This run uses the IHP SG13G2 PDK with a modified .lib file. The gates' delay, capacitance and power values were changed, so the results differ from those of the original IHP SG13G2. The other PDK files (.lef, .gds, wire RC) are unchanged.

===== src/rtl/edge_detect_pkg.sv =====
// Shared types and default sizing for the edge detector bank.
package edge_detect_pkg;

  typedef enum logic [1:0] {
    EDGE_OFF  = 2'b00,
    EDGE_RISE = 2'b01,
    EDGE_FALL = 2'b10,
    EDGE_BOTH = 2'b11
  } edge_mode_t;

  localparam int DEF_CHANNELS        = 8;
  localparam int DEF_SYNC_STAGES     = 2;
  localparam int DEF_DEBOUNCE_CYCLES = 4;

endpackage


===== src/rtl/edge_detect_channel.sv =====
// One input channel: synchroniser, debounce filter, edge qualification,
// registered edge pulse and sticky/overflow event flags.
module edge_detect_channel
  import edge_detect_pkg::*;
#(
  parameter int SYNC_STAGES     = DEF_SYNC_STAGES,
  parameter int DEBOUNCE_CYCLES = DEF_DEBOUNCE_CYCLES
) (
  input  logic       clk,
  input  logic       rst_n,
  input  logic       sig_in,
  input  edge_mode_t mode,
  input  logic       clr,
  output logic       level,
  output logic       edg,
  output logic       sticky,
  output logic       overflow
);

  localparam int CW = $clog2(DEBOUNCE_CYCLES + 1);
  localparam logic [CW-1:0] CNT_LAST = CW'(DEBOUNCE_CYCLES - 1);

  logic [SYNC_STAGES-1:0] sync_q, sync_d;
  logic [CW-1:0]          cnt_q, cnt_d;
  logic                   level_q, level_d;
  logic                   edg_q, edg_d;
  logic                   sticky_q, sticky_d;
  logic                   ovf_q, ovf_d;
  logic                   sy;
  logic                   ev;

  assign sy = sync_q[SYNC_STAGES-1];

  // Next-state: shift synchroniser, run debounce count, qualify accepted
  // transitions against mode, update event flags (event beats clear).
  always_comb begin
    sync_d   = {sync_q[SYNC_STAGES-2:0], sig_in};
    cnt_d    = cnt_q;
    level_d  = level_q;
    sticky_d = sticky_q;
    ovf_d    = ovf_q;
    ev       = 1'b0;

    if (sy == level_q) begin
      cnt_d = '0;
    end else if (cnt_q == CNT_LAST) begin
      level_d = sy;
      cnt_d   = '0;
      case (mode)
        EDGE_RISE: ev = sy;
        EDGE_FALL: ev = ~sy;
        EDGE_BOTH: ev = 1'b1;
        default:   ev = 1'b0;
      endcase
    end else begin
      cnt_d = cnt_q + 1'b1;
    end

    edg_d = ev;

    if (ev && sticky_q && !clr) begin
      ovf_d = 1'b1;
    end else if (ev) begin
      sticky_d = 1'b1;
      if (clr) ovf_d = 1'b0;
    end else if (clr) begin
      sticky_d = 1'b0;
      ovf_d    = 1'b0;
    end
  end

  // State registers with synchronous active-low reset.
  always_ff @(posedge clk) begin
    if (!rst_n) begin
      sync_q   <= '0;
      cnt_q    <= '0;
      level_q  <= 1'b0;
      edg_q    <= 1'b0;
      sticky_q <= 1'b0;
      ovf_q    <= 1'b0;
    end else begin
      sync_q   <= sync_d;
      cnt_q    <= cnt_d;
      level_q  <= level_d;
      edg_q    <= edg_d;
      sticky_q <= sticky_d;
      ovf_q    <= ovf_d;
    end
  end

  assign level    = level_q;
  assign edg      = edg_q;
  assign sticky   = sticky_q;
  assign overflow = ovf_q;

endmodule


===== src/rtl/edge_detect_bank.sv =====
// Bank of independent edge detector channels with a combined event flag.
module edge_detect_bank
  import edge_detect_pkg::*;
#(
  parameter int CHANNELS        = DEF_CHANNELS,
  parameter int SYNC_STAGES     = DEF_SYNC_STAGES,
  parameter int DEBOUNCE_CYCLES = DEF_DEBOUNCE_CYCLES
) (
  input  logic                  clk,
  input  logic                  rst_n,
  input  logic [CHANNELS-1:0]   sig_in,
  input  logic [2*CHANNELS-1:0] mode,
  input  logic [CHANNELS-1:0]   clr,
  output logic [CHANNELS-1:0]   level,
  output logic [CHANNELS-1:0]   edg,
  output logic [CHANNELS-1:0]   sticky,
  output logic [CHANNELS-1:0]   overflow,
  output logic                  any_edg
);

  for (genvar i = 0; i < CHANNELS; i++) begin : g_ch
    edge_detect_channel #(
      .SYNC_STAGES    (SYNC_STAGES),
      .DEBOUNCE_CYCLES(DEBOUNCE_CYCLES)
    ) u_ch (
      .clk     (clk),
      .rst_n   (rst_n),
      .sig_in  (sig_in[i]),
      .mode    (edge_mode_t'(mode[2*i +: 2])),
      .clr     (clr[i]),
      .level   (level[i]),
      .edg     (edg[i]),
      .sticky  (sticky[i]),
      .overflow(overflow[i])
    );
  end

  assign any_edg = |edg;

endmodule


===== config.mk =====
export PLATFORM = ihp-sg13g2
export DESIGN_NAME = edge_detect_bank
export DESIGN_NICKNAME = d
export VERILOG_FILES = /design/src/rtl/edge_detect_pkg.sv /design/src/rtl/edge_detect_channel.sv /design/src/rtl/edge_detect_bank.sv
export SDC_FILE = /design/constraint.sdc
export NUM_CORES = 1
export LEC_CHECK = 0
export ABC_AREA = 1
export BUFFER_PORTS_ARGS = -buffer_cell sg13g2_buf_2
export CAP_MARGIN = 15
export CORE_MARGIN = 20
export CORE_UTILIZATION = 56
export CTS_CLUSTER_DIAMETER = 200
export CTS_CLUSTER_SIZE = 6
export DETAILED_ROUTE_END_ITERATION = 8
export LIB_FILES = /design/modified/sg13g2_stdcell_typ_1p20V_25C.lib
export PLACE_DENSITY_LB_ADDON = 0.08
export SYNTH_ARGS = -nofsm -noshare
export SYNTH_HDL_FRONTEND = slang
export SYNTH_SLANG_ARGS = --single-unit

===== constraint.sdc =====
create_clock -name clk -period 1.4 [get_ports clk]
set_clock_uncertainty 0.05 [all_clocks]
set_input_delay 0.07 -clock clk [delete_from_list [all_inputs] [get_ports clk]]
set_output_delay 0.07 -clock clk [all_outputs]
set_load 0.05 [all_outputs]

===== ihp-sg13g2_excerpts/config.mk =====
# Some lines of ihp-sg13g2/config.mk
# The design's config.mk overrides what is set with ?=.
export DONT_USE_CELLS += \
sg13g2_lgcp_1 \
sg13g2_sighold \
sg13g2_slgcp_1 \
sg13g2_dfrbp_2
export CORE_MARGIN ?= 17.5
export PLACE_DENSITY ?= 0.65
export MIN_ROUTING_LAYER    ?= Metal2
export MAX_ROUTING_LAYER    ?= Metal5

===== ihp-sg13g2_excerpts/tech.lef =====
# Some lines of ihp-sg13g2/lef/sg13g2_tech.lef
LAYER Metal2
  TYPE ROUTING ;
  DIRECTION VERTICAL ;
  PITCH 0.48 ;
  WIDTH 0.20 ;
END Metal2
LAYER Metal3
  TYPE ROUTING ;
  DIRECTION HORIZONTAL ;
  PITCH 0.42 ;
  WIDTH 0.20 ;
END Metal3
LAYER Metal4
  TYPE ROUTING ;
  DIRECTION VERTICAL ;
  PITCH 0.48 ;
  WIDTH 0.20 ;
END Metal4
LAYER Metal5
  TYPE ROUTING ;
  DIRECTION HORIZONTAL ;
  PITCH 0.42 ;
  WIDTH 0.20 ;
END Metal5
# Some lines of ihp-sg13g2/lef/sg13g2_stdcell.lef
SITE CoreSite
  CLASS CORE ;
  SIZE 0.48 BY 3.78 ;
END CoreSite

===== ihp-sg13g2_excerpts/setRC.tcl =====
# Some lines of ihp-sg13g2/setRC.tcl
# kohm/um and pF/um, for estimates until the routed wires are extracted.
set_layer_rc -layer Metal2 -resistance 2.53519E-03 -capacitance 1.69121E-04
set_layer_rc -layer Metal3 -resistance 1.54329E-03 -capacitance 1.82832E-04
set_layer_rc -layer Metal4 -resistance 6.31424E-04 -capacitance 1.66454E-04
set_layer_rc -layer Metal5 -resistance 6.84051E-04 -capacitance 8.57431E-05
set_wire_rc -signal -resistance 2.07259E-03 -capacitance 1.73072E-04
set_wire_rc -clock -resistance 2.48603E-03 -capacitance 1.44812E-04

===== ihp-sg13g2_excerpts/modified/cells.lib =====
/* Modified .lib (not the original IHP SG13G2 values) */
/* An excerpt, not the whole library; the values are the modified ones that the flow read. Cells:
   for some kinds of gate, the type with the most instances after synthesis of the first run. Some
   cells of the worst setup path after layout of the first run are included. Delay tables are given
   for some arcs of that path, cut to the rows and columns near its slews and loads. Further tables
   are examples, with their first few index points only. Everything else is left out. */
/* /design/modified/sg13g2_stdcell_typ_1p20V_25C.lib (modified) */
library (sg13g2_stdcell_typ_1p20V_25C) {
  delay_model : table_lookup;
  capacitive_load_unit (1,pf);
  leakage_power_unit : "1pW";
  time_unit : "1ns";
  voltage_unit : "1V";
  nom_voltage : 1.2;
  power_lut_template (POWER_7x7ds1) {
    variable_1 : input_transition_time;
    variable_2 : total_output_net_capacitance;
  }
  lu_table_template (TIMING_DELAY_7x7ds1) {
    variable_1 : input_net_transition;
    variable_2 : total_output_net_capacitance;
  }
  power_lut_template (passive_POWER_7x1ds1) {
    variable_1 : input_transition_time;
  }
  cell (sg13g2_a21oi_1) {
    area : 9.072;
    cell_leakage_power : 248.415;
    pin (Y) {
      direction : "output";
      function : "!((A1*A2)+B1)";
      max_capacitance : 0.3;
      timing () {
        related_pin : "A1";
        timing_sense : negative_unate;
        timing_type : combinational;
        cell_rise (TIMING_DELAY_7x7ds1) {
          index_1 ("0.0186, 0.0966");
          index_2 ("0.001, 0.0234, 0.039");
          values ( \
            "0.045972, 0.175129, 0.263361", \
            "0.0711948, 0.206939, 0.295587" \
          );
        }
      }
    }
    pin (A1) {
      direction : "input";
      capacitance : 0.0030742;
    }
    pin (A2) {
      direction : "input";
      capacitance : 0.00311048;
    }
    pin (B1) {
      direction : "input";
      capacitance : 0.00293586;
    }
  }
  cell (sg13g2_buf_1) {
    area : 7.2576;
    cell_leakage_power : 223.944;
    pin (X) {
      direction : "output";
      function : "A";
      max_capacitance : 0.3;
    }
    pin (A) {
      direction : "input";
      capacitance : 0.00278397;
    }
  }
  cell (sg13g2_buf_8) {
    area : 23.5872;
    pin (X) {
      direction : "output";
      function : "A";
      max_capacitance : 2.4;
      timing () {
        related_pin : "A";
        timing_sense : positive_unate;
        timing_type : combinational;
        cell_fall (TIMING_DELAY_7x7ds1) {
          index_1 ("0.0186, 0.0966, 0.174");
          index_2 ("0.001, 0.1872");
          values ( \
            "0.102126, 0.208306", \
            "0.162321, 0.270461", \
            "0.202398, 0.314043" \
          );
        }
      }
    }
    pin (A) {
      direction : "input";
      capacitance : 0.0105359;
    }
  }
  cell (sg13g2_dfrbpq_1) {
    area : 48.9888;
    cell_leakage_power : 949.56;
    pin (Q) {
      direction : "output";
      function : "IQ";
      max_capacitance : 0.3;
    }
    pin (CLK) {
      direction : "input";
      capacitance : 0.00279738;
      internal_power () {
        rise_power (passive_POWER_7x1ds1) {
          index_1 ("0.0186, 0.0966");
          values ( \
            "0.0102735, 0.00991427" \
          );
        }
      }
    }
    pin (D) {
      direction : "input";
      capacitance : 0.00143382;
    }
    pin (RESET_B) {
      direction : "input";
      capacitance : 0.00513753;
    }
    ff (IQ,IQN) {
      clear : "RESET_B'";
      clocked_on : "CLK";
      next_state : "D";
    }
  }
  cell (sg13g2_dfrbpq_2) {
    area : 50.8032;
    pin (Q) {
      direction : "output";
      function : "IQ";
      max_capacitance : 0.6;
      timing () {
        related_pin : "CLK";
        timing_sense : non_unate;
        timing_type : rising_edge;
        cell_fall (TIMING_DELAY_7x7ds1) {
          index_1 ("0.0186, 0.0966");
          index_2 ("0.001, 0.0468, 0.078");
          values ( \
            "0.1718, 0.236044, 0.272155", \
            "0.210504, 0.274674, 0.310824" \
          );
        }
      }
    }
    pin (CLK) {
      direction : "input";
      capacitance : 0.00280685;
    }
    pin (D) {
      direction : "input";
      capacitance : 0.00143751;
    }
    pin (RESET_B) {
      direction : "input";
      capacitance : 0.00518203;
    }
    ff (IQ,IQN) {
      clear : "RESET_B'";
      clocked_on : "CLK";
      next_state : "D";
    }
  }
  cell (sg13g2_inv_1) {
    area : 5.4432;
    cell_leakage_power : 81.9042;
    pin (Y) {
      direction : "output";
      function : "!(A)";
      max_capacitance : 0.3;
      timing () {
        related_pin : "A";
        timing_sense : negative_unate;
        timing_type : combinational;
        cell_rise (TIMING_DELAY_7x7ds1) {
          index_1 ("0.0186, 0.0966");
          index_2 ("0.001, 0.0234, 0.039");
          values ( \
            "0.0296132, 0.122252, 0.184517", \
            "0.0573601, 0.183426, 0.248172" \
          );
        }
      }
    }
    pin (A) {
      direction : "input";
      capacitance : 0.00295347;
    }
  }
  cell (sg13g2_nand2_1) {
    area : 7.2576;
    cell_leakage_power : 96.6823;
    pin (Y) {
      direction : "output";
      function : "!(A*B)";
      max_capacitance : 0.3;
      internal_power () {
        related_pin : "B";
        rise_power (POWER_7x7ds1) {
          index_1 ("0.0186, 0.0966");
          index_2 ("0.001, 0.0234");
          values ( \
            "0.00314577, 0.0033837", \
            "0.00289975, 0.00316417" \
          );
        }
      }
    }
    pin (A) {
      direction : "input";
      capacitance : 0.00297251;
    }
    pin (B) {
      direction : "input";
      capacitance : 0.00306746;
    }
  }
  cell (sg13g2_nand2_2) {
    area : 10.8864;
    pin (Y) {
      direction : "output";
      function : "!(A*B)";
      max_capacitance : 0.6;
      timing () {
        related_pin : "B";
        timing_sense : negative_unate;
        timing_type : combinational;
        cell_fall (TIMING_DELAY_7x7ds1) {
          index_1 ("0.0966, 0.174");
          index_2 ("0.001, 0.0468, 0.078");
          values ( \
            "0.0516199, 0.153138, 0.213625", \
            "0.0636537, 0.181533, 0.24476" \
          );
        }
      }
    }
    pin (A) {
      direction : "input";
      capacitance : 0.00575937;
    }
    pin (B) {
      direction : "input";
      capacitance : 0.00588452;
    }
  }
  cell (sg13g2_nor2_1) {
    area : 7.2576;
    cell_leakage_power : 155.896;
    pin (Y) {
      direction : "output";
      function : "!(A+B)";
      max_capacitance : 0.3;
      internal_power () {
        related_pin : "B";
        rise_power (POWER_7x7ds1) {
          index_1 ("0.0186, 0.0966");
          index_2 ("0.001, 0.0234");
          values ( \
            "0.00356407, 0.00423069", \
            "0.00343097, 0.00382655" \
          );
        }
      }
    }
    pin (A) {
      direction : "input";
      capacitance : 0.00294946;
    }
    pin (B) {
      direction : "input";
      capacitance : 0.00283149;
    }
  }
  cell (sg13g2_nor4_2) {
    area : 21.7728;
    pin (Y) {
      direction : "output";
      function : "!(A+B+C+D)";
      max_capacitance : 0.6;
      timing () {
        related_pin : "A";
        timing_sense : negative_unate;
        timing_type : combinational;
        cell_rise (TIMING_DELAY_7x7ds1) {
          index_1 ("0.0186, 0.0966");
          index_2 ("0.001, 0.0468, 0.078");
          values ( \
            "0.100084, 0.347503, 0.513445", \
            "0.122994, 0.370908, 0.537446" \
          );
        }
      }
    }
    pin (A) {
      direction : "input";
      capacitance : 0.00558611;
    }
    pin (B) {
      direction : "input";
      capacitance : 0.00554565;
    }
    pin (C) {
      direction : "input";
      capacitance : 0.0055019;
    }
    pin (D) {
      direction : "input";
      capacitance : 0.00536795;
    }
  }
  cell (sg13g2_tiehi) {
    area : 7.2576;
    cell_leakage_power : 92.3251;
    pin (L_HI) {
      direction : "output";
      function : "1";
    }
  }
  cell (sg13g2_xnor2_1) {
    area : 14.5152;
    cell_leakage_power : 212.296;
    pin (Y) {
      direction : "output";
      function : "!(A^B)";
      max_capacitance : 0.3;
      timing () {
        related_pin : "A";
        timing_sense : non_unate;
        timing_type : combinational;
        cell_rise (TIMING_DELAY_7x7ds1) {
          index_1 ("0.0186, 0.0966, 0.174");
          index_2 ("0.001, 0.0234, 0.039");
          values ( \
            "0.0663632, 0.227426, 0.337143", \
            "0.0999641, 0.266671, 0.376832", \
            "0.120838, 0.300568, 0.41168" \
          );
        }
      }
    }
    pin (A) {
      direction : "input";
      capacitance : 0.00618397;
    }
    pin (B) {
      direction : "input";
      capacitance : 0.00559714;
    }
  }
}

(results with the modified .lib)
Word level (Yosys, flattened, before mapping)
Index checks and enable logic that the tools add are counted.
{ "word_totals": {"wordCells": 234, "inputBits": 34, "ff_bits": 72, "out_inout_bits": 33} }
{ "classes": {"addsub": 8, "n_mux": 48, "reduce_logical": 65, "n_eq_ne": 40, "n_bitwise": 25} }
{ "ops": {"columns": ["operator", "count"], "rows": [
  ["$mux 1", 40],
  ["$eq 2x2->1 const B", 16],
  ["$reduce_and 2->1", 16],
  ["$reduce_bool 2->1", 16],
  ["$not 1->1", 25],
  ["$add 3x1->3 const B", 8],
  ["$eq 3x2->1 const B", 8],
  ["$pmux 1 s3", 8],
  ["$reduce_or 3->1", 8],
  ["$eq 2x1->1 const B", 8],
  ["$logic_and 1x1->1", 16],
  ["$eq 1x1->1", 8],
  ["$logic_not 1->1", 8],
  ["$reduce_or 8->1", 1]
]} }

Longest topological paths before layout
Gate-level depths: netlist of the first run.
{ "depth": {"ltp_word": 8, "mapped_depth": 7, "mapped_depth_nobuf": 7} }

Hierarchy
Synthesis of the first run repeated with hierarchy kept, for this count alone.
{ "hier_totals": {"cells_unflattened": 368, "hier_area_um2": 5996.6} }
{ "by_module_without_submodules": {"columns": ["module", "area_each_um2", "cells_per_inst", "n_inst", "seq_area_each_um2"], "rows": [
  ["edge_detect_channel", 738.5, 45, 8, 440.9],
  ["edge_detect_bank", 88.9, 8, 1, 0.0]
]} }

Least setup slack after synthesis of the first run
OpenSTA, ideal clock, no wires.
{ "synth_timing": {"path_kind": "register to register", "startpoint": "register g_ch[2].u_ch.cnt_q[0]", "endpoint": "register g_ch[2].u_ch.edg_q", "path_stages_with_launch": 7, "t_required_ps": 1228, "arrival_ps": 534, "n_path_buf": 0, "synth_period_minus_slack_ps": 706, "path_slack_ps": 694, "path_cell_list": "dfrbpq_1 -> inv_1 -> nor2b_2 -> nand2_1 -> nor2_1 -> nand2_1 -> inv_1"} }
{ "synth_between": {"elab_chain_cells": 3} }
{ "synth_lines": {"columns": ["item", "line_no", "rtl"], "rows": [
  ["start: declaration", "edge_detect_channel.sv:24", "logic [CW-1:0] cnt_q, cnt_d;"],
  ["start signal: assignment", "edge_detect_channel.sv:83", "cnt_q <= cnt_d;"],
  ["$eq 3x2->1", "edge_detect_channel.sv:46", "end else if (cnt_q == CNT_LAST) begin"],
  ["$mux 1", "edge_detect_channel.sv:46", null],
  ["$mux 1", "edge_detect_channel.sv:44", "if (sy == level_q) begin"],
  ["end signal: assignment", "edge_detect_channel.sv:85", "edg_q <= edg_d;"],
  ["end: declaration", "edge_detect_channel.sv:26", "logic edg_q, edg_d;"]
]} }
No other way between the ends.
A chain may end at the register's enable or synchronous reset.

Worst setup path after layout of the first run
{ "layout_timing": {"startpoint": "register g_ch[2].u_ch.edg_q", "endpoint": "output any_edg"} }
{ "layout_between": {"elab_chain_cells": 1} }
{ "layout_lines": {"columns": ["item", "line_no", "rtl"], "rows": [
  ["$reduce_or 8->1", "edge_detect_bank.sv:38", "assign any_edg = |edg;"],
  ["end: declaration", "edge_detect_bank.sv:18", "output logic any_edg"]
]} }
No other way between the ends.

Use of the excerpt's cells after synthesis of the first run
{ "synth_cells_by_type": {"columns": ["cell", "count", "total_area_um2"], "rows": [
  ["dfrbpq_1", 72, 3527.2],
  ["nand2_1", 64, 464.5],
  ["nor2_1", 48, 348.4],
  ["buf_1", 32, 232.2],
  ["inv_1", 29, 157.9],
  ["a21oi_1", 6, 54.4],
  ["xnor2_1", 4, 58.1],
  ["buf_8", 1, 23.6],
  ["tiehi", 1, 7.3],
  ["types not in the excerpt (14)", 95, 1007.0],
  ["total", 352, 5880.5]
]} }

Cell delays on the worst setup path of the routed design of the first run
With extracted wires. A load is pins plus wire; the timer also models wire resistance, so a delay can differ from the table's value at that load.
{ "layout_path_start": {"path_kind": "register to output", "launch_clock_arrival_ns": 0.6299} }
{ "layout_arcs": {"columns": ["cell", "arc", "edges", "wire_delay_in_ns", "input_transition_ns", "output_load_pF", "cell_delay_ns"], "rows": [
  ["dfrbpq_2", "CLK to Q", "rise to fall", 0.0000, 0.0646, 0.0186, 0.2190],
  ["nor4_2", "A to Y", "fall to rise", 0.0005, 0.0425, 0.0079, 0.1446],
  ["nand2_2", "B to Y", "rise to fall", 0.0001, 0.1154, 0.0115, 0.0787],
  ["buf_8", "A to X", "fall to fall", 0.0001, 0.0534, 0.0530, 0.1585]
]} }
{ "layout_path_end": {"arrival_ns": 1.2322, "t_required_ns": 1.2800, "path_slack_ns": 0.0478} }

(results with the modified .lib)
==> flow_metrics.env, run 1 <==
export IMPL_outcome="finished with violations"
export IMPL_violations="max-fanout violations"
export IMPL_netlist_area_mm2=0.00588
export IMPL_cts_tree="built"
export IMPL_num_nets_final=558
export IMPL_min_path_type="in -> reg"
export IMPL_antenna_found_initial=0
export IMPL_wl_metal2_um=5940
export IMPL_leakage_nw=328
export IMPL_cts_max_path_buffers=2
export IMPL_numCtsBuffers=17
export IMPL_fin_crit_sh=0.966
export IMPL_yosysMostFrequentCell="dfrbpq_1"
export IMPL_synth_top_area_cell="dfrbpq_1"
export IMPL_die_y_um=142
export IMPL_final_max_slew_viol_count=0
export IMPL_htree_num_levels=4
export IMPL_timing_fmax_mhz=740
export IMPL_io_pin_count=67
export IMPL_finalSetupTns_ns=0
export IMPL_grt_pass1_vias=2608
export IMPL_ys_types=23
export IMPL_crit_arrival_ns=1.23
export IMPL_synth_seq_area_share=0.600
export IMPL_vias=2495
export IMPL_portBuffers=66
export IMPL_clock_sinks=72
export IMPL_synth_area_leaders="dfrbpq_1 60%, nand2_1 7.9%, nor2_1 5.9%, nor2b_1 4.6%, buf_1 3.9%"
export IMPL_wl_metal4_um=142
export IMPL_row_count=26
export IMPL_final_util=0.789
export IMPL_drtIter0Drc=143
export IMPL_synth_warnings=1
export IMPL_route_detailed_drc=0
export IMPL_drive_above_1_share=0.194
export IMPL_antenna_left=0
export IMPL_crit_path_start="g_ch[2].u_ch.edg$_SDFF_PN0_"
export IMPL_via_per_inst=4.71
export IMPL_drv_fanout=1
export IMPL_final_hold_violation_count=0
export IMPL_finalSetupViolations=0
export IMPL_max_vdd_ir_drop_v=0.00741
export IMPL_drt_pass1_iter_count=4
export IMPL_worst_setup_path_type="reg -> out"
export IMPL_gr_usage_all_layers=0.0728
export IMPL_dp_hpwl_um=7200
export IMPL_grt_pass1_wl_um=16100
export IMPL_clk_latency_ns=0.64
export IMPL_dr_wl_metal3_um=4190
export IMPL_cts_root_buf="buf_4"
export IMPL_clk_pin_slew_ns=0.07
export IMPL_period_needed_ns=1.35
export IMPL_syn_area_per_cell_um2=16.7
export IMPL_dp_cells=459
export IMPL_core_area_mm2=0.0100
export IMPL_taps=0
export IMPL_powerDensity_mw_per_mm2=549
export IMPL_max_cap_violations=0
export IMPL_syn_inst=352
export IMPL_synth_top_cell_area_share=0.600
export IMPL_die_x_um=142
export IMPL_end_kind="output port"
export IMPL_p_total_mw=4.35
export IMPL_ys_top_cells_by_count="72 x dfrbpq_1, 64 x nand2_1, 48 x nor2_1"
export IMPL_hold_start="rst_n"
export IMPL_reg2reg_from="g_ch[0].u_ch.cnt_q[2]$_SDFF_PP0_"
export IMPL_cp_required_ns=1.28
export IMPL_cp_max_fo=2
export IMPL_start_util=0.585
export IMPL_finalNonFillerCells=530
export IMPL_fp_dieArea_mm2=0.0203
export IMPL_gp_congestion=0.502
export IMPL_ys_ff_latch=72
export IMPL_grt_max_degree=17
export IMPL_synth_main_ff_cell="dfrbpq_1"
export IMPL_grt_setup_unrepaired="true"
export IMPL_wl_per_cell_um=19.4
export IMPL_slew_headroom=0.856
export IMPL_n_antenna_cell=0
export IMPL_cp_start_kind="flip-flop"
export IMPL_area_growth_syn_to_layout_pct=34.8
export IMPL_drt_total_wl_um=10300
export IMPL_grt_remaining_overflow=0
export IMPL_worst_slew_pin_slew_ns=0.362
## cells by family after synthesis
logic type,after synthesis,share of synthesized area
compound gates,6,0.00926
xor+xnor,8,0.0197
buf+inv,67,0.0916
flops,72,0.600
other cells,1,0.00123
simple gates,198,0.278
## worst paths after layout
path	endpoint	slack [ns]	depth (start not counted)
worst min register to register	g_ch[5].u_ch.sync_q[1]$_SDFF_PN0_	0.22	1
worst max register to register	g_ch[0].u_ch.overflow$_SDFFE_PN0P_	0.06	6
worst max-delay path	any_edg	0.05	3
worst min-delay path	g_ch[3].u_ch.sync_q[1]$_SDFF_PN0_	0.01	4
## cell usage in the layout (no fill, tap or decap), drive strengths merged
cell	synthesis	routed
dlygate4sd3	0	45
inv	30	38
tiehi	1	72
xor2	4	4
nor4	2	2
buf	37	91
nor2b	34	34
nor3	23	23
nand3	16	16
nor2	50	50
nand3b	4	4
nand2b	5	5
dfrbpq	72	72
xnor2	4	4
a21oi	6	6
nand2	64	64
## worst max-delay path, stage by stage (launching register included)
cell and delay (ns):
dfrbpq_2 0.22, nor4_2 0.14, nand2_2 0.08, buf_8 0.16
## repair_timing
action                                  CTS  global route
endpoints found under the setup margin    1            14
hold buffers                             48             3
pin swaps                                 1             4
endpoints found under the hold margin    45            15
setup buffers                             0             1
gates resized for setup                   5             6
## metal layers
layer,GRT usage,part of all wire
Metal2,0.198,0.58
Metal4,0.000933,0.014
Metal3,0.104,0.41
Metal5,0,0
## area by class of cell
cell class,count,area (µm²)
fill,415,2120
inverter,30,169
clock buffer,17,392
multi-input combinational,212,1840
clock inverter,8,43.5
tie,72,523
sequential,72,3540
timing repair buffer,119,1430
## power by group
group          internal [mW]  switching [mW]
logic                  0.127          0.0793
clock network          0.950           0.594
registers               2.59          0.0117
## state kept, by name, summed over array words and instances, names as in the netlist
name / count
g_ch.u_ch.edg: 8
g_ch.u_ch.sync_q: 16
g_ch.u_ch.cnt_q: 24
g_ch.u_ch.overflow: 8
g_ch.u_ch.level: 8
g_ch.u_ch.sticky: 8
## through the flow
stage,setup slack [ns],cell area [µm²],hold slack [ns]
floorplan,0.694,6400,0.105
global placement,0.324,6700,0.197
detailed placement,0.311,6700,0.197
CTS,0.00926,7940,0.00840
global route,-0.0355,7930,0.0160
finish,0.0478,7930,0.0128
No activity file was read; power rests on OpenSTA's default activity.
==> inputs of run 2 (changes only) <==
- CORE_UTILIZATION: 56 -> 40
(results with the modified .lib)
==> run 2 against run 1 <==
Net effect:
- non-clock buffer count rose by 17
- hold slack got worse by 0.040 ns
- count of clock-buffer cells in the layout did not move
- critical path depth rose by 3
- cell area rose by 3.3%
- the flow finishes with violations (negative hold slack, max-fanout violations)
- first-iteration DRC count fell by 62%
- flip-flop and latch count did not move
- setup slack improved by 0.014 ns
- sequential share of layout area fell by 1.4 points
- final cell count rose by 3.2%
==> flow_metrics.env, run 2 (synthesized netlist as in run 1, its figures left out) <==
export IMPL_cts_max_path_buffers=2
export IMPL_row_count=31
export IMPL_min_path_type="in -> reg"
export IMPL_seq_area_mm2=0.00354
export IMPL_slew_headroom=0.860
export IMPL_design_area_mm2=0.00819
export IMPL_num_nets_final=575
export IMPL_fp_dieArea_mm2=0.0260
export IMPL_end_kind="flip-flop"
export IMPL_r2r_end="g_ch[0].u_ch.sticky$_SDFFE_PN0P_"
export IMPL_die_x_um=161
export IMPL_final_max_slew_viol_count=0
export IMPL_timing_fmax_mhz=747
export IMPL_portBuffers=66
export IMPL_dp_cells=462
export IMPL_r2r_setup_slack_ns=0.06
export IMPL_reg2reg_depth=6
export IMPL_route_detailed_drc=0
export IMPL_area_growth_syn_to_layout_pct=39.2
export IMPL_finalNonFillerCells=547
export IMPL_grt_pass1_vias=2582
export IMPL_dpl_cell_area_mm2=0.00672
export IMPL_outcome="finished with violations"
export IMPL_hold_start="rst_n"
export IMPL_top_regs="g_ch.u_ch.cnt_q (24), g_ch.u_ch.sync_q (16)"
export IMPL_io_pin_count=67
export IMPL_n_antenna_cell=0
export IMPL_mostFrequentLayoutCells="72 x tiehi, 67 x buf_2, 66 x dfrbpq_1, 63 x nand2_1, 60 x dlygate4sd3_1"
export IMPL_dr_wl_metal3_um=4410
export IMPL_routed_top_layer="Metal4"
export IMPL_violations="negative hold slack, max-fanout violations"
export IMPL_reg2reg_from="g_ch[0].u_ch.cnt_q[2]$_SDFF_PP0_"
export IMPL_drt_pass1_iter_count=5
export IMPL_crit_chain="inv_1 -> nand3_1 -> nor2_2 -> nand2_1 -> nand2_1 -> dlygate4sd3_1"
export IMPL_gr_usage_all_layers=0.0547
export IMPL_cp_required_ns=1.85
export IMPL_wl_metal4_um=62
export IMPL_cpMostUsedCell="nand2_1"
export IMPL_powerDensity_mw_per_mm2=532
export IMPL_core_area_mm2=0.0142
export IMPL_gp_congestion=0.521
export IMPL_critPathBufInv=2
export IMPL_min_to="g_ch[0].u_ch.overflow$_SDFFE_PN0P_"
export IMPL_via_per_inst=4.48
export IMPL_final_hold_violation_count=2
export IMPL_drive_above_1_share=0.190
export IMPL_crit_arrival_ns=1.79
export IMPL_max_cap_violations=0
export IMPL_cts_tree="built"
export IMPL_largest_register_ffs=24
export IMPL_clock_sinks=72
export IMPL_cp_top_family="buffers and inverters"
export IMPL_numCtsBuffers=17
export IMPL_p_total_mw=4.35
export IMPL_worst_slew_pin_slew_ns=0.352
export IMPL_max_vdd_ir_drop_v=0.00895
export IMPL_cts_setup_buffers=0
export IMPL_cp_max_fo=3
export IMPL_grt_pass1_wl_um=15900
export IMPL_drt_total_wl_um=9890
export IMPL_grt_max_degree=17
export IMPL_leakage_nw=709
export IMPL_multi_input_area_mm2=0.00184
export IMPL_fin_crit_sh=0.956
export IMPL_clk_pin_slew_ns=0.06
export IMPL_drtIter0Drc=54
export IMPL_finalSetupViolations=0
export IMPL_start_util=0.415
export IMPL_taps=0
export IMPL_slowest_delay_ns=0.57
export IMPL_final_common_cell="tiehi"
export IMPL_regMostFlops="g_ch.u_ch.cnt_q"
export IMPL_grt_remaining_overflow=0
export IMPL_wl_metal2_um=5430
export IMPL_dp_hpwl_um=7120
export IMPL_cpMaxStageDelayCell="dlygate4sd3_1"
export IMPL_period_needed_ns=1.34
export IMPL_antenna_left=0
export IMPL_cts_root_buf="buf_4"
export IMPL_vias=2452
export IMPL_path_depth=6
export IMPL_fillCellCount=770
export IMPL_final_util=0.578
export IMPL_holdWs_ns=-0.0270
export IMPL_min_path_cells=6
export IMPL_die_y_um=161
export IMPL_worst_setup_path_type="reg -> reg"
export IMPL_drv_fanout=1
export IMPL_antenna_found_initial=0
export IMPL_cp_start_kind="flip-flop"
export IMPL_htree_num_levels=4
export IMPL_clk_latency_ns=0.63
export IMPL_wl_per_cell_um=18.1
export IMPL_grt_setup_unrepaired="true"
run 2: power by group:
part	internal (mW)	switching [mW]	total, mW
registers	2.59	0.0117	2.60
clock network	0.947	0.575	1.52
logic	0.149	0.0796	0.229
total	3.69	0.666	4.35
run 2: layout make-up:
type | instances | share of cell area
Clock buffer | 17 | 0.0479
Clock inverter | 8 | 0.00532
Inverter | 30 | 0.0206
Multi-Input combinational cell | 212 | 0.224
Sequential cell | 72 | 0.432
Tie cell | 72 | 0.0638
Timing Repair Buffer | 136 | 0.206
run 2: repair_timing:
action | CTS | global route
resized for setup | 7 | 5
endpoints found under the setup margin | 1 | 7
hold buffers | 59 | 3
pin swaps | 1 | 4
endpoints found under the hold margin | 66 | 8
run 2: layer usage:
| metal | track usage | vias up |
|---|---|---|
| Metal1 | - | 1434 |
| Metal2 | 0.137 | 1007 |
| Metal3 | 0.0874 | 11 |
| Metal4 | 0 | 0 |
| Metal5 | 0 | - |
run 2: metrics by stage:
stage,setup WS (ns),setup TNS [ns]
after floorplan,0.694,0
after global placement,0.279,0
after detailed placement,0.252,0
after CTS,0.0141,0
after global routing,-0.0161,-0.0161
final,0.0618,0
run 2: how the worst max path moves through the flow:
stage                                startpoint                                  to  slack, ns
6_report       g_ch[0].u_ch.cnt_q[2]$_SDFF_PP0_    g_ch[0].u_ch.sticky$_SDFFE_PN0P_       0.06
5_1_grt             g_ch[5].u_ch.edg$_SDFF_PN0_                             any_edg      -0.02
4_1_cts             g_ch[6].u_ch.edg$_SDFF_PN0_                             any_edg       0.01
3_5_place_dp                              rst_n  g_ch[0].u_ch.overflow$_SDFFE_PN0P_       0.25
3_3_place_gp                              rst_n  g_ch[0].u_ch.overflow$_SDFFE_PN0P_       0.28
2_1_floorplan  g_ch[2].u_ch.cnt_q[0]$_SDFF_PP0_         g_ch[2].u_ch.edg$_SDFF_PN0_       0.69
run 2: worst register-to-register path: cells and delay by family, from the launching register on:
kind | cells | stage delay [ns]
buffers and inverters | 2 | 0.67
DFF | 1 | 0.19
and+or+nand+nor | 4 | 0.30
